==> config.mk <==
export PLATFORM = ihp-sg13g2
export DESIGN_NAME = mem_burst_master_flat
export DESIGN_NICKNAME = d
export VERILOG_FILES = /design/src/rtl/mem_burst_master_if.sv /design/src/rtl/mem_burst_master.sv /design/src/flat_wrapper.sv
export SDC_FILE = /design/constraint.sdc
export NUM_CORES = 1
export LEC_CHECK = 0
export BUFFER_PORTS_ARGS = -buffer_cell sg13g2_buf_2
export CORE_MARGIN = 20
export CORE_UTILIZATION = 55
export DETAILED_ROUTE_END_ITERATION = 7
export MAX_ROUTING_LAYER = Metal4
export PLACE_DENSITY_LB_ADDON = 0.15
export SETUP_SLACK_MARGIN = 0.3
export SKIP_CTS_REPAIR_TIMING = 1
export SLEW_MARGIN = 40
export SYNTH_ARGS = -nofsm -noshare
export SYNTH_HDL_FRONTEND = slang
export SYNTH_SLANG_ARGS = --single-unit
==> constraint.sdc <==
create_clock -name clk -period 4.6 [get_ports clk]
set_input_delay 0 -clock clk [delete_from_list [all_inputs] [get_ports clk]]
set_output_delay 0 -clock clk [all_outputs]
set_load 0.005 [all_outputs]
==> src/rtl/mem_burst_master_if.sv <==
// Client-side command/write/read streams and the memory port of mem_burst_master.
// The master modport is the initiator's view; slave is the client/memory side.
interface mem_burst_master_if #(
  parameter int ADDR_WIDTH = 8,
  parameter int DATA_WIDTH = 32,
  parameter int LEN_WIDTH  = 8
);
  logic                  cmd_valid;
  logic                  cmd_ready;
  logic                  cmd_write;
  logic [ADDR_WIDTH-1:0] cmd_addr;
  logic [LEN_WIDTH-1:0]  cmd_len;

  logic                  wr_valid;
  logic                  wr_ready;
  logic [DATA_WIDTH-1:0] wr_data;

  logic                  rd_valid;
  logic                  rd_ready;
  logic [DATA_WIDTH-1:0] rd_data;
  logic                  rd_last;

  logic                  mem_we;
  logic [ADDR_WIDTH-1:0] mem_addr;
  logic [DATA_WIDTH-1:0] mem_wdata;
  logic [DATA_WIDTH-1:0] mem_rdata;

  modport master (
    input  cmd_valid, cmd_write, cmd_addr, cmd_len,
    output cmd_ready,
    input  wr_valid, wr_data,
    output wr_ready,
    output rd_valid, rd_data, rd_last,
    input  rd_ready,
    output mem_we, mem_addr, mem_wdata,
    input  mem_rdata
  );

  modport slave (
    output cmd_valid, cmd_write, cmd_addr, cmd_len,
    input  cmd_ready,
    output wr_valid, wr_data,
    input  wr_ready,
    input  rd_valid, rd_data, rd_last,
    output rd_ready,
    input  mem_we, mem_addr, mem_wdata,
    output mem_rdata
  );
endinterface

==> src/rtl/mem_burst_master.sv <==
// Burst initiator for a single-port sync memory with a 1-cycle registered read.
// Writes stream straight to the port; reads return through a credit-guarded 4-entry FIFO.
module mem_burst_master #(
  parameter int ADDR_WIDTH = 8,
  parameter int DATA_WIDTH = 32,
  parameter int LEN_WIDTH  = 8
) (
  input  logic               clk,
  input  logic               reset,
  mem_burst_master_if.master bus,
  output logic               busy
);
  localparam logic [ADDR_WIDTH-1:0] ADDR_ONE = 1;
  localparam logic [LEN_WIDTH-1:0]  LEN_ONE  = 1;

  typedef enum logic [1:0] {IDLE, WRITE, READ_ISSUE, READ_DRAIN} state_t;
  state_t state, state_next;

  logic [ADDR_WIDTH-1:0] cur_addr;
  logic [LEN_WIDTH-1:0]  len_q;
  logic [LEN_WIDTH-1:0]  beat_cnt;
  logic [LEN_WIDTH-1:0]  pop_cnt;
  logic                  issue_q;
  logic                  return_q;
  logic [DATA_WIDTH-1:0] fifo_mem [4];
  logic [1:0]            wr_ptr;
  logic [1:0]            rd_ptr;
  logic [2:0]            fifo_count;
  logic [2:0]            credit_used;

  logic cmd_ready, wr_ready, issue;
  logic credit_ok, cmd_fire, wr_fire, pop;
  logic fifo_nonempty, last_beat, rd_last;

  // issue_q: address on the port this cycle; return_q: its data on mem_rdata now.
  assign credit_used   = fifo_count + {2'b00, issue_q} + {2'b00, return_q};
  assign credit_ok     = credit_used <= 3'd3;
  assign fifo_nonempty = fifo_count != 3'd0;
  assign pop           = fifo_nonempty && bus.rd_ready;
  assign last_beat     = beat_cnt == len_q;
  assign cmd_fire      = cmd_ready && bus.cmd_valid;
  assign wr_fire       = wr_ready && bus.wr_valid;
  assign rd_last       = fifo_nonempty && (pop_cnt == len_q);

  assign bus.cmd_ready = cmd_ready;
  assign bus.wr_ready  = wr_ready;
  assign bus.rd_valid  = fifo_nonempty;
  assign bus.rd_data   = fifo_mem[rd_ptr];
  assign bus.rd_last   = rd_last;
  assign busy          = state != IDLE;

  always_ff @(posedge clk or posedge reset) begin
    if (reset) state <= IDLE;
    else       state <= state_next;
  end

  always_comb begin
    state_next = state;
    cmd_ready  = 1'b0;
    wr_ready   = 1'b0;
    issue      = 1'b0;
    case (state)
      IDLE: begin
        cmd_ready = !reset;
        if (!reset && bus.cmd_valid)
          state_next = bus.cmd_write ? WRITE : READ_ISSUE;
      end
      WRITE: begin
        wr_ready = 1'b1;
        if (bus.wr_valid && last_beat) state_next = IDLE;
      end
      READ_ISSUE: begin
        issue = credit_ok;
        if (credit_ok && last_beat) state_next = READ_DRAIN;
      end
      READ_DRAIN: begin
        if (pop && rd_last) state_next = IDLE;
      end
      default: state_next = IDLE;
    endcase
  end

  // Memory port, burst counters and the read-return pipeline.
  always_ff @(posedge clk or posedge reset) begin
    if (reset) begin
      bus.mem_we    <= 1'b0;
      bus.mem_addr  <= '0;
      bus.mem_wdata <= '0;
      cur_addr      <= '0;
      len_q         <= '0;
      beat_cnt      <= '0;
      pop_cnt       <= '0;
      issue_q       <= 1'b0;
      return_q      <= 1'b0;
      wr_ptr        <= '0;
      rd_ptr        <= '0;
      fifo_count    <= '0;
      for (int i = 0; i < 4; i++) fifo_mem[i] <= '0;
    end else begin
      bus.mem_we <= 1'b0;
      if (cmd_fire) begin
        cur_addr <= bus.cmd_addr;
        len_q    <= bus.cmd_len;
        beat_cnt <= '0;
        pop_cnt  <= '0;
      end
      if (wr_fire) begin
        bus.mem_we    <= 1'b1;
        bus.mem_addr  <= cur_addr;
        bus.mem_wdata <= bus.wr_data;
        cur_addr      <= cur_addr + ADDR_ONE;
        beat_cnt      <= beat_cnt + LEN_ONE;
      end
      if (issue) begin
        bus.mem_addr <= cur_addr;
        cur_addr     <= cur_addr + ADDR_ONE;
        beat_cnt     <= beat_cnt + LEN_ONE;
      end
      issue_q  <= issue;
      return_q <= issue_q;
      if (return_q) begin
        fifo_mem[wr_ptr] <= bus.mem_rdata;
        wr_ptr           <= wr_ptr + 2'd1;
      end
      if (pop) begin
        rd_ptr  <= rd_ptr + 2'd1;
        pop_cnt <= pop_cnt + LEN_ONE;
      end
      fifo_count <= fifo_count + {2'b00, return_q} - {2'b00, pop};
    end
  end
endmodule
==> src/flat_wrapper.sv <==
// flat-port wrapper written by rule: the top's interface ports become plain ports
module mem_burst_master_flat 
#(
  parameter int ADDR_WIDTH = 8,
  parameter int DATA_WIDTH = 32,
  parameter int LEN_WIDTH  = 8
)
  (clk, reset, busy, bus_cmd_valid, bus_cmd_write, bus_cmd_addr, bus_cmd_len, bus_cmd_ready, bus_wr_valid, bus_wr_data, bus_wr_ready, bus_rd_valid, bus_rd_data, bus_rd_last, bus_rd_ready, bus_mem_we, bus_mem_addr, bus_mem_wdata, bus_mem_rdata);
  mem_burst_master_if #(.ADDR_WIDTH(ADDR_WIDTH), .DATA_WIDTH(DATA_WIDTH), .LEN_WIDTH(LEN_WIDTH)) bus_i ();
  input  logic clk;
  input  logic reset;
  output logic busy;
  input wire logic [$bits(bus_i.cmd_valid)-1:0] bus_cmd_valid;
  input wire logic [$bits(bus_i.cmd_write)-1:0] bus_cmd_write;
  input wire logic [$bits(bus_i.cmd_addr)-1:0] bus_cmd_addr;
  input wire logic [$bits(bus_i.cmd_len)-1:0] bus_cmd_len;
  output wire logic [$bits(bus_i.cmd_ready)-1:0] bus_cmd_ready;
  input wire logic [$bits(bus_i.wr_valid)-1:0] bus_wr_valid;
  input wire logic [$bits(bus_i.wr_data)-1:0] bus_wr_data;
  output wire logic [$bits(bus_i.wr_ready)-1:0] bus_wr_ready;
  output wire logic [$bits(bus_i.rd_valid)-1:0] bus_rd_valid;
  output wire logic [$bits(bus_i.rd_data)-1:0] bus_rd_data;
  output wire logic [$bits(bus_i.rd_last)-1:0] bus_rd_last;
  input wire logic [$bits(bus_i.rd_ready)-1:0] bus_rd_ready;
  output wire logic [$bits(bus_i.mem_we)-1:0] bus_mem_we;
  output wire logic [$bits(bus_i.mem_addr)-1:0] bus_mem_addr;
  output wire logic [$bits(bus_i.mem_wdata)-1:0] bus_mem_wdata;
  input wire logic [$bits(bus_i.mem_rdata)-1:0] bus_mem_rdata;
  assign bus_i.cmd_valid = bus_cmd_valid;
  assign bus_i.cmd_write = bus_cmd_write;
  assign bus_i.cmd_addr = bus_cmd_addr;
  assign bus_i.cmd_len = bus_cmd_len;
  assign bus_cmd_ready = bus_i.cmd_ready;
  assign bus_i.wr_valid = bus_wr_valid;
  assign bus_i.wr_data = bus_wr_data;
  assign bus_wr_ready = bus_i.wr_ready;
  assign bus_rd_valid = bus_i.rd_valid;
  assign bus_rd_data = bus_i.rd_data;
  assign bus_rd_last = bus_i.rd_last;
  assign bus_i.rd_ready = bus_rd_ready;
  assign bus_mem_we = bus_i.mem_we;
  assign bus_mem_addr = bus_i.mem_addr;
  assign bus_mem_wdata = bus_i.mem_wdata;
  assign bus_i.mem_rdata = bus_mem_rdata;
  mem_burst_master #(.ADDR_WIDTH(ADDR_WIDTH), .DATA_WIDTH(DATA_WIDTH), .LEN_WIDTH(LEN_WIDTH)) u_core (.clk(clk), .reset(reset), .bus(bus_i), .busy(busy));
endmodule
==> results of run 1 <==
==> worst paths after layout <==
| kind | start | cells after the start | slack [ps] | end |
|---|---|---|---|---|
| worst max register to register | u_core.return_q$_DFF_PP0_ | 9 | 2700 | u_core.cur_addr[6]$_DFFE_PP0P_ |
| worst min-delay path | bus_cmd_write | 4 | 9 | u_core.state[1]$_DFFE_PP0P_ |
| max in group asynchronous | reset | 6 | 3510 | u_core.fifo_mem[87]$_DFFE_PP0P_ |
| min in group asynchronous | reset | 2 | 100 | u_core.bus.mem_addr[0]$_DFFE_PP0P_ |
| worst max-delay path | u_core.return_q$_DFF_PP0_ | 9 | 2700 | u_core.cur_addr[6]$_DFFE_PP0P_ |
| worst min register to register | u_core.issue_q$_DFF_PP0_ | 0 | 230 | u_core.return_q$_DFF_PP0_ |
==> stage by stage <==
stage | instances | hold WS (ps) | power (uW) | utilization, %
6_report | 974 | 9.36 | 7470 | 70.2
2_1_floorplan | 671 | 27.2 | 5300 | -
3_3_place_gp | 858 | 169 | 5900 | 61.3
5_1_grt | 974 | 1.89 | 7790 | 70.2
4_1_cts | 892 | -134 | 7460 | 65.8
3_5_place_dp | 858 | 172 | 5980 | 61.3
==> worst max-delay path, delay by kind of cell, from the launching register on <==
family,cells,cell delay [ps]
AO/OA/AOI/OAI,4,610
flip-flops,1,230
buffers and inverters,3,600
AND/OR/NAND/NOR,1,100
multiplexers,1,210
==> per-layer routing <==
| layer | track usage, % | vias to the layer above |
|---|---|---|
| Metal1 | - | 3224 |
| Metal2 | 20.5 | 3024 |
| Metal3 | 14.6 | 63 |
| Metal4 | 0.0559 | 0 |
| Metal5 | - | - |
==> kinds of logic after synthesis <==
| kind of cell | synth area share [%] |
|---|---|
| AO/OA/AOI/OAI | 3.31 |
| XOR/XNOR | 2.19 |
| buffers and inverters | 3.15 |
| flip-flops | 60.2 |
| multiplexers | 26.0 |
| AND/OR/NAND/NOR | 5.16 |
==> Yosys cell counts (all sizes together) <==
| master | number | area [um^2] |
|---|---|---|
| nor2 | 23 | 174 |
| nand3 | 11 | 99.8 |
| and2 | 6 | 54.4 |
| nand4 | 3 | 32.7 |
| nor4 | 4 | 54.4 |
| or3 | 1 | 12.7 |
| and3 | 3 | 38.1 |
| nor2b | 2 | 18.1 |
| a221oi | 5 | 72.6 |
| a21o | 3 | 38.1 |
| or2 | 3 | 27.2 |
| inv | 16 | 88.9 |
| buf | 50 | 455 |
| o21ai | 27 | 245 |
| nand2b | 6 | 54.4 |
| nand2 | 24 | 174 |
| a21oi | 13 | 129 |
| dfrbpq | 212 | 10400 |
| nand3b | 4 | 50.8 |
| xnor2 | 15 | 218 |
| and4 | 2 | 29.0 |
| mux2 | 180 | 3270 |
| mux4 | 32 | 1220 |
| nor3 | 7 | 70.8 |
| xor2 | 11 | 160 |
| a22oi | 8 | 86.8 |
==> power by group through the flow <==
stage / Sequential (uW) / Combinational [uW] / Clock, uW
after floorplan: 3960 / 1340 / 0
after global placement: 4060 / 1840 / 0
after detailed placement: 4100 / 1880 / 0
after CTS: 4080 / 1890 / 1480
after global routing: 4160 / 2080 / 1550
final: 4080 / 1920 / 1470
==> flip-flops by register name (all words and copies together), names as in the netlist <==
register / flops
u_core.beat_cnt: 8
u_core.bus.mem_addr: 8
u_core.bus.mem_wdata: 32
u_core.bus.mem_we: 1
u_core.cur_addr: 8
u_core.fifo_count: 3
u_core.fifo_mem: 128
u_core.issue_q: 1
u_core.len_q: 8
u_core.pop_cnt: 8
u_core.rd_ptr: 2
u_core.return_q: 1
u_core.state: 2
u_core.wr_ptr: 2
==> cell usage in the layout, fill, tap and decap left out, types with 3 or more instances in the layout <==
cell           instances
a21o_1                 3
a21oi_1               11
a221oi_1               5
a22oi_1                8
and2_1                 6
buf_1                 74
buf_16                28
buf_2                163
buf_8                  5
dfrbpq_1             212
dlygate4sd3_1         82
inv_1                 15
mux2_1               180
mux4_1                32
nand2_1               24
nand2b_1               6
nand3_1               11
nand3b_1               4
nand4_1                3
nor2_1                21
nor3_1                 6
nor4_1                 3
o21ai_1               27
or2_1                  3
xnor2_1               15
xor2_1                11
==> layout make-up <==
cell class,instances,share of cell area (%)
Timing Repair Buffer,319,15.6
Clock buffer,33,6.44
Multi-Input combinational cell,393,29.3
Sequential cell,212,48.2
Inverter,16,0.412
Clock inverter,1,0.0505
==> out/qor.yml, run 1 <==
logic_synthesis:
  syn_inst: 671
  yosysWarnings: 1
  synth_area_mm2: 0.0173
  synth_nets: 757
  yosysUniqueCellTypes: 35
  ys_seq_area_share_pct: 60.2
  synth_area_per_cell_um2: 25.7
  ys_seq_elements: 212
clock_network:
  cts_buffer_depth: 3
  path_clk_slew_ps: 30
  root_buffer: "buf_8"
  cts_tree: "built"
  cts_buffers: 32
  clkSinkCount: 212
  ctsHtreeMaxLevel: 2
  clk_latency_ps: 300
drt:
  drt_pass1_iterations: 4
  top_layer: "Metal4"
  via_per_inst: 6.48
  drtIter0Drc: 249
  drt-total-wl_um: 32700
  wl_metal4_um: 330
  dr_total_vias: 6311
  metal2_length_um: 17400
  drcViolationCount: 0
  wl_per_cell_um: 33.6
  metal3_length_um: 15000
  ant_nets: 0
critical_path:
  required_ps: 4760
  max_stage_delay_ps: 310
  cpMostUsedCell: "buf_1"
  crit_slowest_cell: "o21ai_1"
  crit_type: "reg2reg"
  cp.arrival_ps: 2060
  cp_max_fo: 8
  critPathLaunchType: "flip-flop"
  cp_cell_sequence: "buf_1 > o21ai_1 > a21oi_2 > mux2_1 > o21ai_1 > buf_1 > buf_1 > a21oi_1 > nor3_1"
  end_kind: "flip-flop"
power:
  p_comb_share_pct: 25.7
  seq_power_share_pct: 54.6
  peakVddDrop_v: 0.00450
  p_int_uw: 5860
  powerDensity_mw_per_mm2: 347
  netSwitchingPower_uw: 1610
  clkPwrFrac_pct: 19.7
  switching_share_pct: 21.6
  p_leak_uw: 0.778
die:
  die_w_um: 217
  nWellTaps: 0
  die_y_um: 217
  die_area_mm2: 0.0471
  initial_utilization_pct: 56.2
  rows: 46
  ioPinCount: 164
  coreArea_mm2: 0.0307
sta:
  setup-tns-final_ps: 0
  rsz0062_at_grt: "false"
  drv_fanout: 0
  fin_crit_sh_pct: 41.3
  skew_ps: 8.32
  worst-slew-pin-transition_ps: 438
  fin_ws_ps: 2700
  fmax_mhz: 526
  setup_viol: 0
  fin_crit_ps: 1900
  slew_violations: 0
  max_slew_margin_pct: 82.5
  hold_viol_final: 0
final_layout:
  fin_area_mm2: 0.0216
  drive_gt1_share_pct: 21.0
  final-seq-area_mm2: 0.0104
  multi_input_area_mm2: 0.00633
  area_growth_syn_to_layout_pct: 24.9
  finalNetCount: 1060
  antenna_cells: 0
  fillers: 1214
global_routing:
  globalRouteTotalUtil_pct: 12.0
  grt_max_degree: 9
  gr-total-overflow: 0
  antenna_found_initial: 0
  grt_pass1_vias: 6873
  grt_pass1_wl_um: 48300
placed_design:
  place_congestion: 0.750
  io_buffers: 163
  place_ws_ps: 2710
  detailed_place_hpwl_um: 23800
  dpl_cell_area_mm2: 0.0188
status:
  status: "finished clean"
worst_hold_path:
  hold_path.class: "in2reg"
job:
  maxCapViolations: 0
Power figures use the tool's default switching activity.
==> run 2: changes to the inputs <==
==> constraint.sdc (replaced) <==
create_clock -name clk -period 1.85 [get_ports clk]
set_input_delay 0 -clock clk [delete_from_list [all_inputs] [get_ports clk]]
set_output_delay 0 -clock clk [all_outputs]
set_load 0.005 [all_outputs]
==> run 2 against run 1 <==
Register-to-register slack worse by 2300 ps. Power is 150% higher. Critical path depth is 1 lower. Sequential share of layout area is 0.25 points lower. Largest power group unchanged. Worst setup slack worse by 2300 ps. Die area stayed put. Combinational power grew to 2.5 times the previous value. Clock power is 150% higher.
==> out/qor.yml, run 2 (synthesis gave the netlist of run 1 again) <==
sta:
  drv_fanout: 0
  setup-tns-final_ps: 0
  worst-slew-pin-transition_ps: 431
  hold_slack_ps: 6.52
  fin_crit_ps: 1470
  setup_viol: 0
  rsz0062_at_grt: "true"
  fmax_mhz: 681
  hold_viol_final: 0
  slew_violations: 0
  skew_ps: 6.47
  fin_crit_sh_pct: 79.4
  max_slew_margin_pct: 82.8
critical_path:
  cp_cell_sequence: "o21ai_1 > a21oi_2 > mux2_1 > o21ai_1 > buf_2 > buf_1 > and2_1 > mux2_1"
  crit_type: "reg2reg"
  cp_max_fo: 8
  r2r-end: "u_core.beat_cnt[1]$_DFFE_PP0P_"
  crit_slowest_cell: "dfrbpq_1"
  end_kind: "flip-flop"
  timing.rr.start: "u_core.fifo_count[0]$_DFF_PP0_"
  cp.depth: 8
  max_stage_delay_ps: 240
  path_delay_family: "compound AO/OA/AOI/OAI gates"
  reg2reg_depth: 8
  worst-path-buf-inv: 2
  critPathLaunchType: "flip-flop"
  crit_path_start: "u_core.fifo_count[0]$_DFF_PP0_"
  required_ps: 2030
  cp.arrival_ps: 1650
  r2r_slack_ps: 380
  worstSetupEndpoint: "u_core.beat_cnt[1]$_DFFE_PP0P_"
drt:
  via_per_inst: 6.58
  drt-total-wl_um: 33500
  wl_metal4_um: 680
  wl_per_cell_um: 34.0
  drcViolationCount: 0
  drt_pass1_iterations: 4
  dr_total_vias: 6480
  drtIter0Drc: 334
  metal3_length_um: 15100
  metal2_length_um: 17700
  ant_nets: 0
die:
  die_y_um: 217
  nWellTaps: 0
  ioPinCount: 164
  rows: 46
  die_area_mm2: 0.0471
  die_w_um: 217
  initial_utilization_pct: 56.2
  coreArea_mm2: 0.0307
worst_hold_path:
  hold_path.class: "in2reg"
placed_design:
  dp.cells: 866
  place_congestion: 0.736
  detailed_place_hpwl_um: 23800
  dpl_cell_area_mm2: 0.0189
  io_buffers: 163
clock_network:
  path_clk_slew_ps: 30
  clk_latency_ps: 300
  clkSinkCount: 212
  cts_buffers: 32
  cts_tree: "built"
  cts_buffer_depth: 3
  root_buffer: "buf_8"
  ctsHtreeMaxLevel: 2
final_layout:
  antenna_cells: 0
  largestRegisters: "u_core.fifo_mem (128), u_core.bus.mem_wdata (32)"
  drive_gt1_share_pct: 21.9
  most-common-layout-cells: "dfrbpq_1, mux2_1, buf_2"
  stdcell_count: 985
  area_growth_syn_to_layout_pct: 25.6
  fin_area_mm2: 0.0217
  regMostFlops: "u_core.fifo_mem"
  utilization_pct: 70.5
  fillers: 1196
  finalNetCount: 1071
  mostFrequentLayoutCell: "dfrbpq_1"
  largest_reg_flops: 128
global_routing:
  grt_max_degree: 9
  grt_pass1_vias: 6723
  grt_pass1_wl_um: 48300
  globalRouteTotalUtil_pct: 11.9
  antenna_found_initial: 0
  gr-total-overflow: 0
power:
  powerDensity_mw_per_mm2: 860
  p_leak_uw: 0.774
  peakVddDrop_v: 0.0128
job:
  maxCapViolations: 0
status:
  status: "finished clean"
## run 2: cell count changes in the layout (fill, tap and decap cells not counted), sizes merged
cell  change
buf      +11
## run 2: worst min-delay path by stage
stage / start / to / depth (start not counted)
final: bus_cmd_write / u_core.state[1]$_DFFE_PP0P_ / 4
after global routing: bus_cmd_write / u_core.state[1]$_DFFE_PP0P_ / 4
after global placement: bus_cmd_addr[2] / u_core.cur_addr[2]$_DFFE_PP0P_ / 3
after floorplan: reset / bus_cmd_ready / 1
after CTS: bus_cmd_addr[5] / u_core.cur_addr[5]$_DFFE_PP0P_ / 3
after detailed placement: bus_cmd_addr[5] / u_core.cur_addr[5]$_DFFE_PP0P_ / 3
## run 2: power by group
group / switching (uW) / total [uW] / internal, uW
clock: 1280 / 3670 / 2390
sequential: 950 / 10100 / 9190
combinational: 1820 / 4830 / 3000
total: 4050 / 18600 / 14600
## run 2: routing by layer
metal	vias up	GRT usage, %	share of wire, %
Metal3	117	14.4	45
Metal5	-	-	0
Metal1	3247	-	-
Metal4	0	0.0839	2.0
Metal2	3116	20.6	53
## run 2: area by class of cell
| class | count | area (um^2) | share of cell area, % |
|---|---|---|---|
| flip-flops and latches | 212 | 10400 | 47.9 |
| clock buffers | 33 | 1390 | 6.41 |
| inverters | 16 | 94.3 | 0.436 |
| clock inverters | 1 | 10.9 | 0.0503 |
| multi-input cells | 393 | 6330 | 29.2 |
| repair buffers | 330 | 3460 | 16.0 |
## run 2: metrics by stage
step           total power (uW)  setup slack, ps
2_1_floorplan             13100              618
3_3_place_gp              14700              346
3_5_place_dp              14900              264
4_1_cts                   18600              261
5_1_grt                   19400              286
6_report                  18600              381
## run 2: worst register-to-register path, stage delays in order, from the launching register on
cell and delay (ps):
dfrbpq_1 240, o21ai_1 120, a21oi_2 120, mux2_1 220, o21ai_1 130, buf_2 140, buf_1 170, and2_1 130
mux2_1 90
==> run 3: changes to the inputs <==
--- a/config.mk
+++ b/config.mk
@@ -5,9 +5,10 @@
 export SDC_FILE = /design/constraint.sdc
 export NUM_CORES = 1
 export LEC_CHECK = 0
+export ABC_AREA = 1
 export BUFFER_PORTS_ARGS = -buffer_cell sg13g2_buf_2
 export CORE_MARGIN = 20
-export CORE_UTILIZATION = 55
+export CORE_UTILIZATION = 51
 export DETAILED_ROUTE_END_ITERATION = 7
 export MAX_ROUTING_LAYER = Metal4
 export PLACE_DENSITY_LB_ADDON = 0.15
==> constraint.sdc (replaced) <==
create_clock -name clk -period 1.3 [get_ports clk]
set_input_delay 0 -clock clk [delete_from_list [all_inputs] [get_ports clk]]
set_output_delay 0 -clock clk [all_outputs]
set_load 0.005 [all_outputs]
==> run 3 against run 2 <==
Clock skew fell by 2.2 ps. Sequential power rose by 46%. Largest cell class unchanged. Worst setup slack worse by 310 ps. Register-to-register slack lost 310 ps. Combinational power increased by 94%. Critical path depth increased by 3. Highest routed layer unchanged. Power rose by 57%. Largest power group unchanged.
==> out/qor.yml, run 3 <==
status:
  status: "finished clean"
power:
  clkPwrFrac_pct: 17.9
  powerDensity_mw_per_mm2: 1210
  p_int_uw: 21800
  peakVddDrop_v: 0.0186
  switching_share_pct: 25.7
  netSwitchingPower_uw: 7530
  seq_power_share_pct: 50.2
  p_leak_uw: 0.811
  p_comb_share_pct: 31.9
final_layout:
  utilization_pct: 72.4
  largestRegisters: "u_core.fifo_mem (128), u_core.bus.mem_wdata (32)"
  regMostFlops: "u_core.fifo_mem"
  most-common-layout-cells: "buf_2, dfrbpq_1, nand2_1"
  fin_area_mm2: 0.0243
  finalNetCount: 1499
  largest_reg_flops: 128
  mostFrequentLayoutCell: "buf_2"
  antenna_cells: 0
  area_growth_syn_to_layout_pct: 38.5
  fillers: 1439
  drive_gt1_share_pct: 31.4
global_routing:
  grt_pass1_wl_um: 52200
  gr-total-overflow: 0
  grtUsagemetal4_pct: 0
  antenna_found_initial: 0
  grt_util_metal2_pct: 21.3
  grt_use_metal3_pct: 13.7
  grt.busiest_layer: "Metal2"
  grt_pass1_vias: 7935
  grt_max_degree: 9
  globalRouteTotalUtil_pct: 11.9
drt:
  via_per_inst: 5.83
  dr_total_vias: 8236
  drt_pass1_iterations: 4
  wl_metal4_um: 1020
  drtIter0Drc: 356
  drcViolationCount: 0
  metal3_length_um: 15200
  wl_per_cell_um: 26.5
  metal2_length_um: 21200
  drt-total-wl_um: 37400
  ant_nets: 0
logic_synthesis:
  synth_nets: 1102
  yosysWarnings: 1
  yosys.area.top_type_share_pct: 59.3
  yosysUniqueCellTypes: 25
  ys.flop_type: "dfrbpq_1"
  syn_inst: 1016
  synth.most_common_cell: "nand2_1"
  ys_top_cells_by_area: "dfrbpq_1, nand2_1, o21ai_1, mux2_1, a21oi_1"
  ys_seq_area_share_pct: 59.3
  synth_area_mm2: 0.0175
  synth_largest_area_cell: "dfrbpq_1"
  yosys-top-cells-count: "nand2_1, dfrbpq_1, o21ai_1"
  ys_seq_elements: 212
  synth_area_per_cell_um2: 17.2
critical_path:
  end_kind: "flip-flop"
  max_stage_delay_ps: 200
  cp.arrival_ps: 1410
  path_delay_family: "simple AND/OR/NAND/NOR gates"
  worst-path-buf-inv: 3
  reg2reg_depth: 11
  required_ps: 1480
  cp.depth: 11
  timing.rr.start: "u_core.fifo_count[0]$_DFF_PP0_"
  cp_max_fo: 5
  crit_slowest_cell: "dfrbpq_2"
  cp_cell_sequence: "inv_4 > o21ai_1 > nand2_2 > nand2_2 > nand2_2 > nand2_2 > nand2_2 > buf_8 > buf_1 > a21oi_1 > o21ai_1"
  critPathLaunchType: "flip-flop"
  crit_type: "reg2reg"
  cpMostUsedCell: "nand2_2"
  crit_path_start: "u_core.fifo_count[0]$_DFF_PP0_"
job:
  maxCapViolations: 0
die:
  die_w_um: 225
  initial_utilization_pct: 52.3
  ioPinCount: 164
  rows: 48
  die_y_um: 225
  nWellTaps: 0
  die_area_mm2: 0.0508
  coreArea_mm2: 0.0335
clock_network:
  cts_tree: "built"
  path_clk_slew_ps: 30
  cts_buffers: 32
  ctsHtreeMaxLevel: 2
  clkSinkCount: 212
  root_buffer: "buf_8"
  clk_latency_ps: 300
  cts_buffer_depth: 3
sta:
  fin_crit_sh_pct: 94.8
  fin_ws_ps: 67.8
  max_slew_margin_pct: 90.3
  drv_fanout: 0
  rsz0062_at_grt: "true"
  hold_slack_ps: 17.9
  fin_crit_ps: 1230
  setup_viol: 0
  worst-slew-pin-transition_ps: 243
  skew_ps: 4.28
  hold_viol_final: 0
  fmax_mhz: 812
  slew_violations: 0
placed_design:
  place_congestion: 0.732
  detailed_place_hpwl_um: 25900
  dpl_cell_area_mm2: 0.0196
  io_buffers: 163
  place_ws_ps: 41.8
worst_hold_path:
  hold_path.class: "in2reg"
  whs_path_depth: 4
  hp-start: "bus_cmd_addr[7]"
-- run 3: cell count changes in the layout (fill, tap and decap cells not counted), moves of 21 or more --
| cell | previous run | this run |
|---|---|---|
| nand2_2 | 1 | 59 |
| o21ai_1 | 27 | 152 |
| buf_8 | 5 | 33 |
| a21oi_1 | 11 | 58 |
| nor2_2 | 2 | 24 |
| inv_1 | 14 | 68 |
| a21oi_2 | 2 | 25 |
| mux4_1 | 32 | 0 |
| buf_4 | 1 | 22 |
| nand2_1 | 23 | 188 |
| a22oi_1 | 8 | 33 |
| buf_2 | 171 | 202 |
| mux2_1 | 180 | 44 |
-- run 3: area by class of cell --
type	instances	area, um^2	area share, %
clock buffers	33	1390	5.72
clock inverters	1	10.9	0.0448
inverters	81	532	2.19
multi-input cells	659	6540	26.9
flip-flops and latches	212	10400	42.9
repair buffers	427	5390	22.2
-- run 3: final timing paths --
| check | end | slack (ps) |
|---|---|---|
| worst max-delay path | u_core.cur_addr[2]$_DFFE_PP0P_ | 70 |
| max in group asynchronous | u_core.fifo_mem[127]$_DFFE_PP0P_ | 820 |
| worst min register to register | u_core.return_q$_DFF_PP0_ | 220 |
| worst min-delay path | u_core.cur_addr[7]$_DFFE_PP0P_ | 20 |
| worst max register to register | u_core.cur_addr[2]$_DFFE_PP0P_ | 70 |
| min in group asynchronous | u_core.fifo_mem[126]$_DFFE_PP0P_ | 30 |
-- run 3: routing by layer --
layer   vias to the layer above  share of wire, %
Metal5                        -                 0
Metal4                        0               2.7
Metal3                      167                41
Metal2                     3739                57
Metal1                     4330                 -
-- run 3: stage by stage --
step	setup TNS (ps)	instances	power, uW
after floorplan	0	1016	18400
after global placement	0	1246	21100
after detailed placement	0	1246	21200
after CTS	-1680	1280	26500
after global routing	-4.26	1413	30700
final	0	1413	29300
-- run 3: worst register-to-register path: cells and delay by family (launching register included) --
| kind | cells | stage delay [ps] |
|---|---|---|
| AND/OR/NAND/NOR | 5 | 360 |
| AO/OA/AOI/OAI | 3 | 330 |
| buffers and inverters | 3 | 220 |
| flip-flops | 1 | 200 |
-- run 3: cells by family after synthesis --
group           count (synthesis)  share of synthesized area [%]
simple gates                  318                           13.9
compound gates                269                           14.3
flops                         212                           59.3
buf+inv                       145                           5.71
mux                            44                           4.56
xor+xnor                       28                           2.32
-- run 3: power groups by stage --
stage               clock, uW  sequential [uW]  combinational, uW
CTS                      5290            14500               6760
global placement            0            14500               6580
global route             5510            14900              10200
floorplan                   0            14100               4300
detailed placement          0            14500               6710
finish                   5240            14700               9350
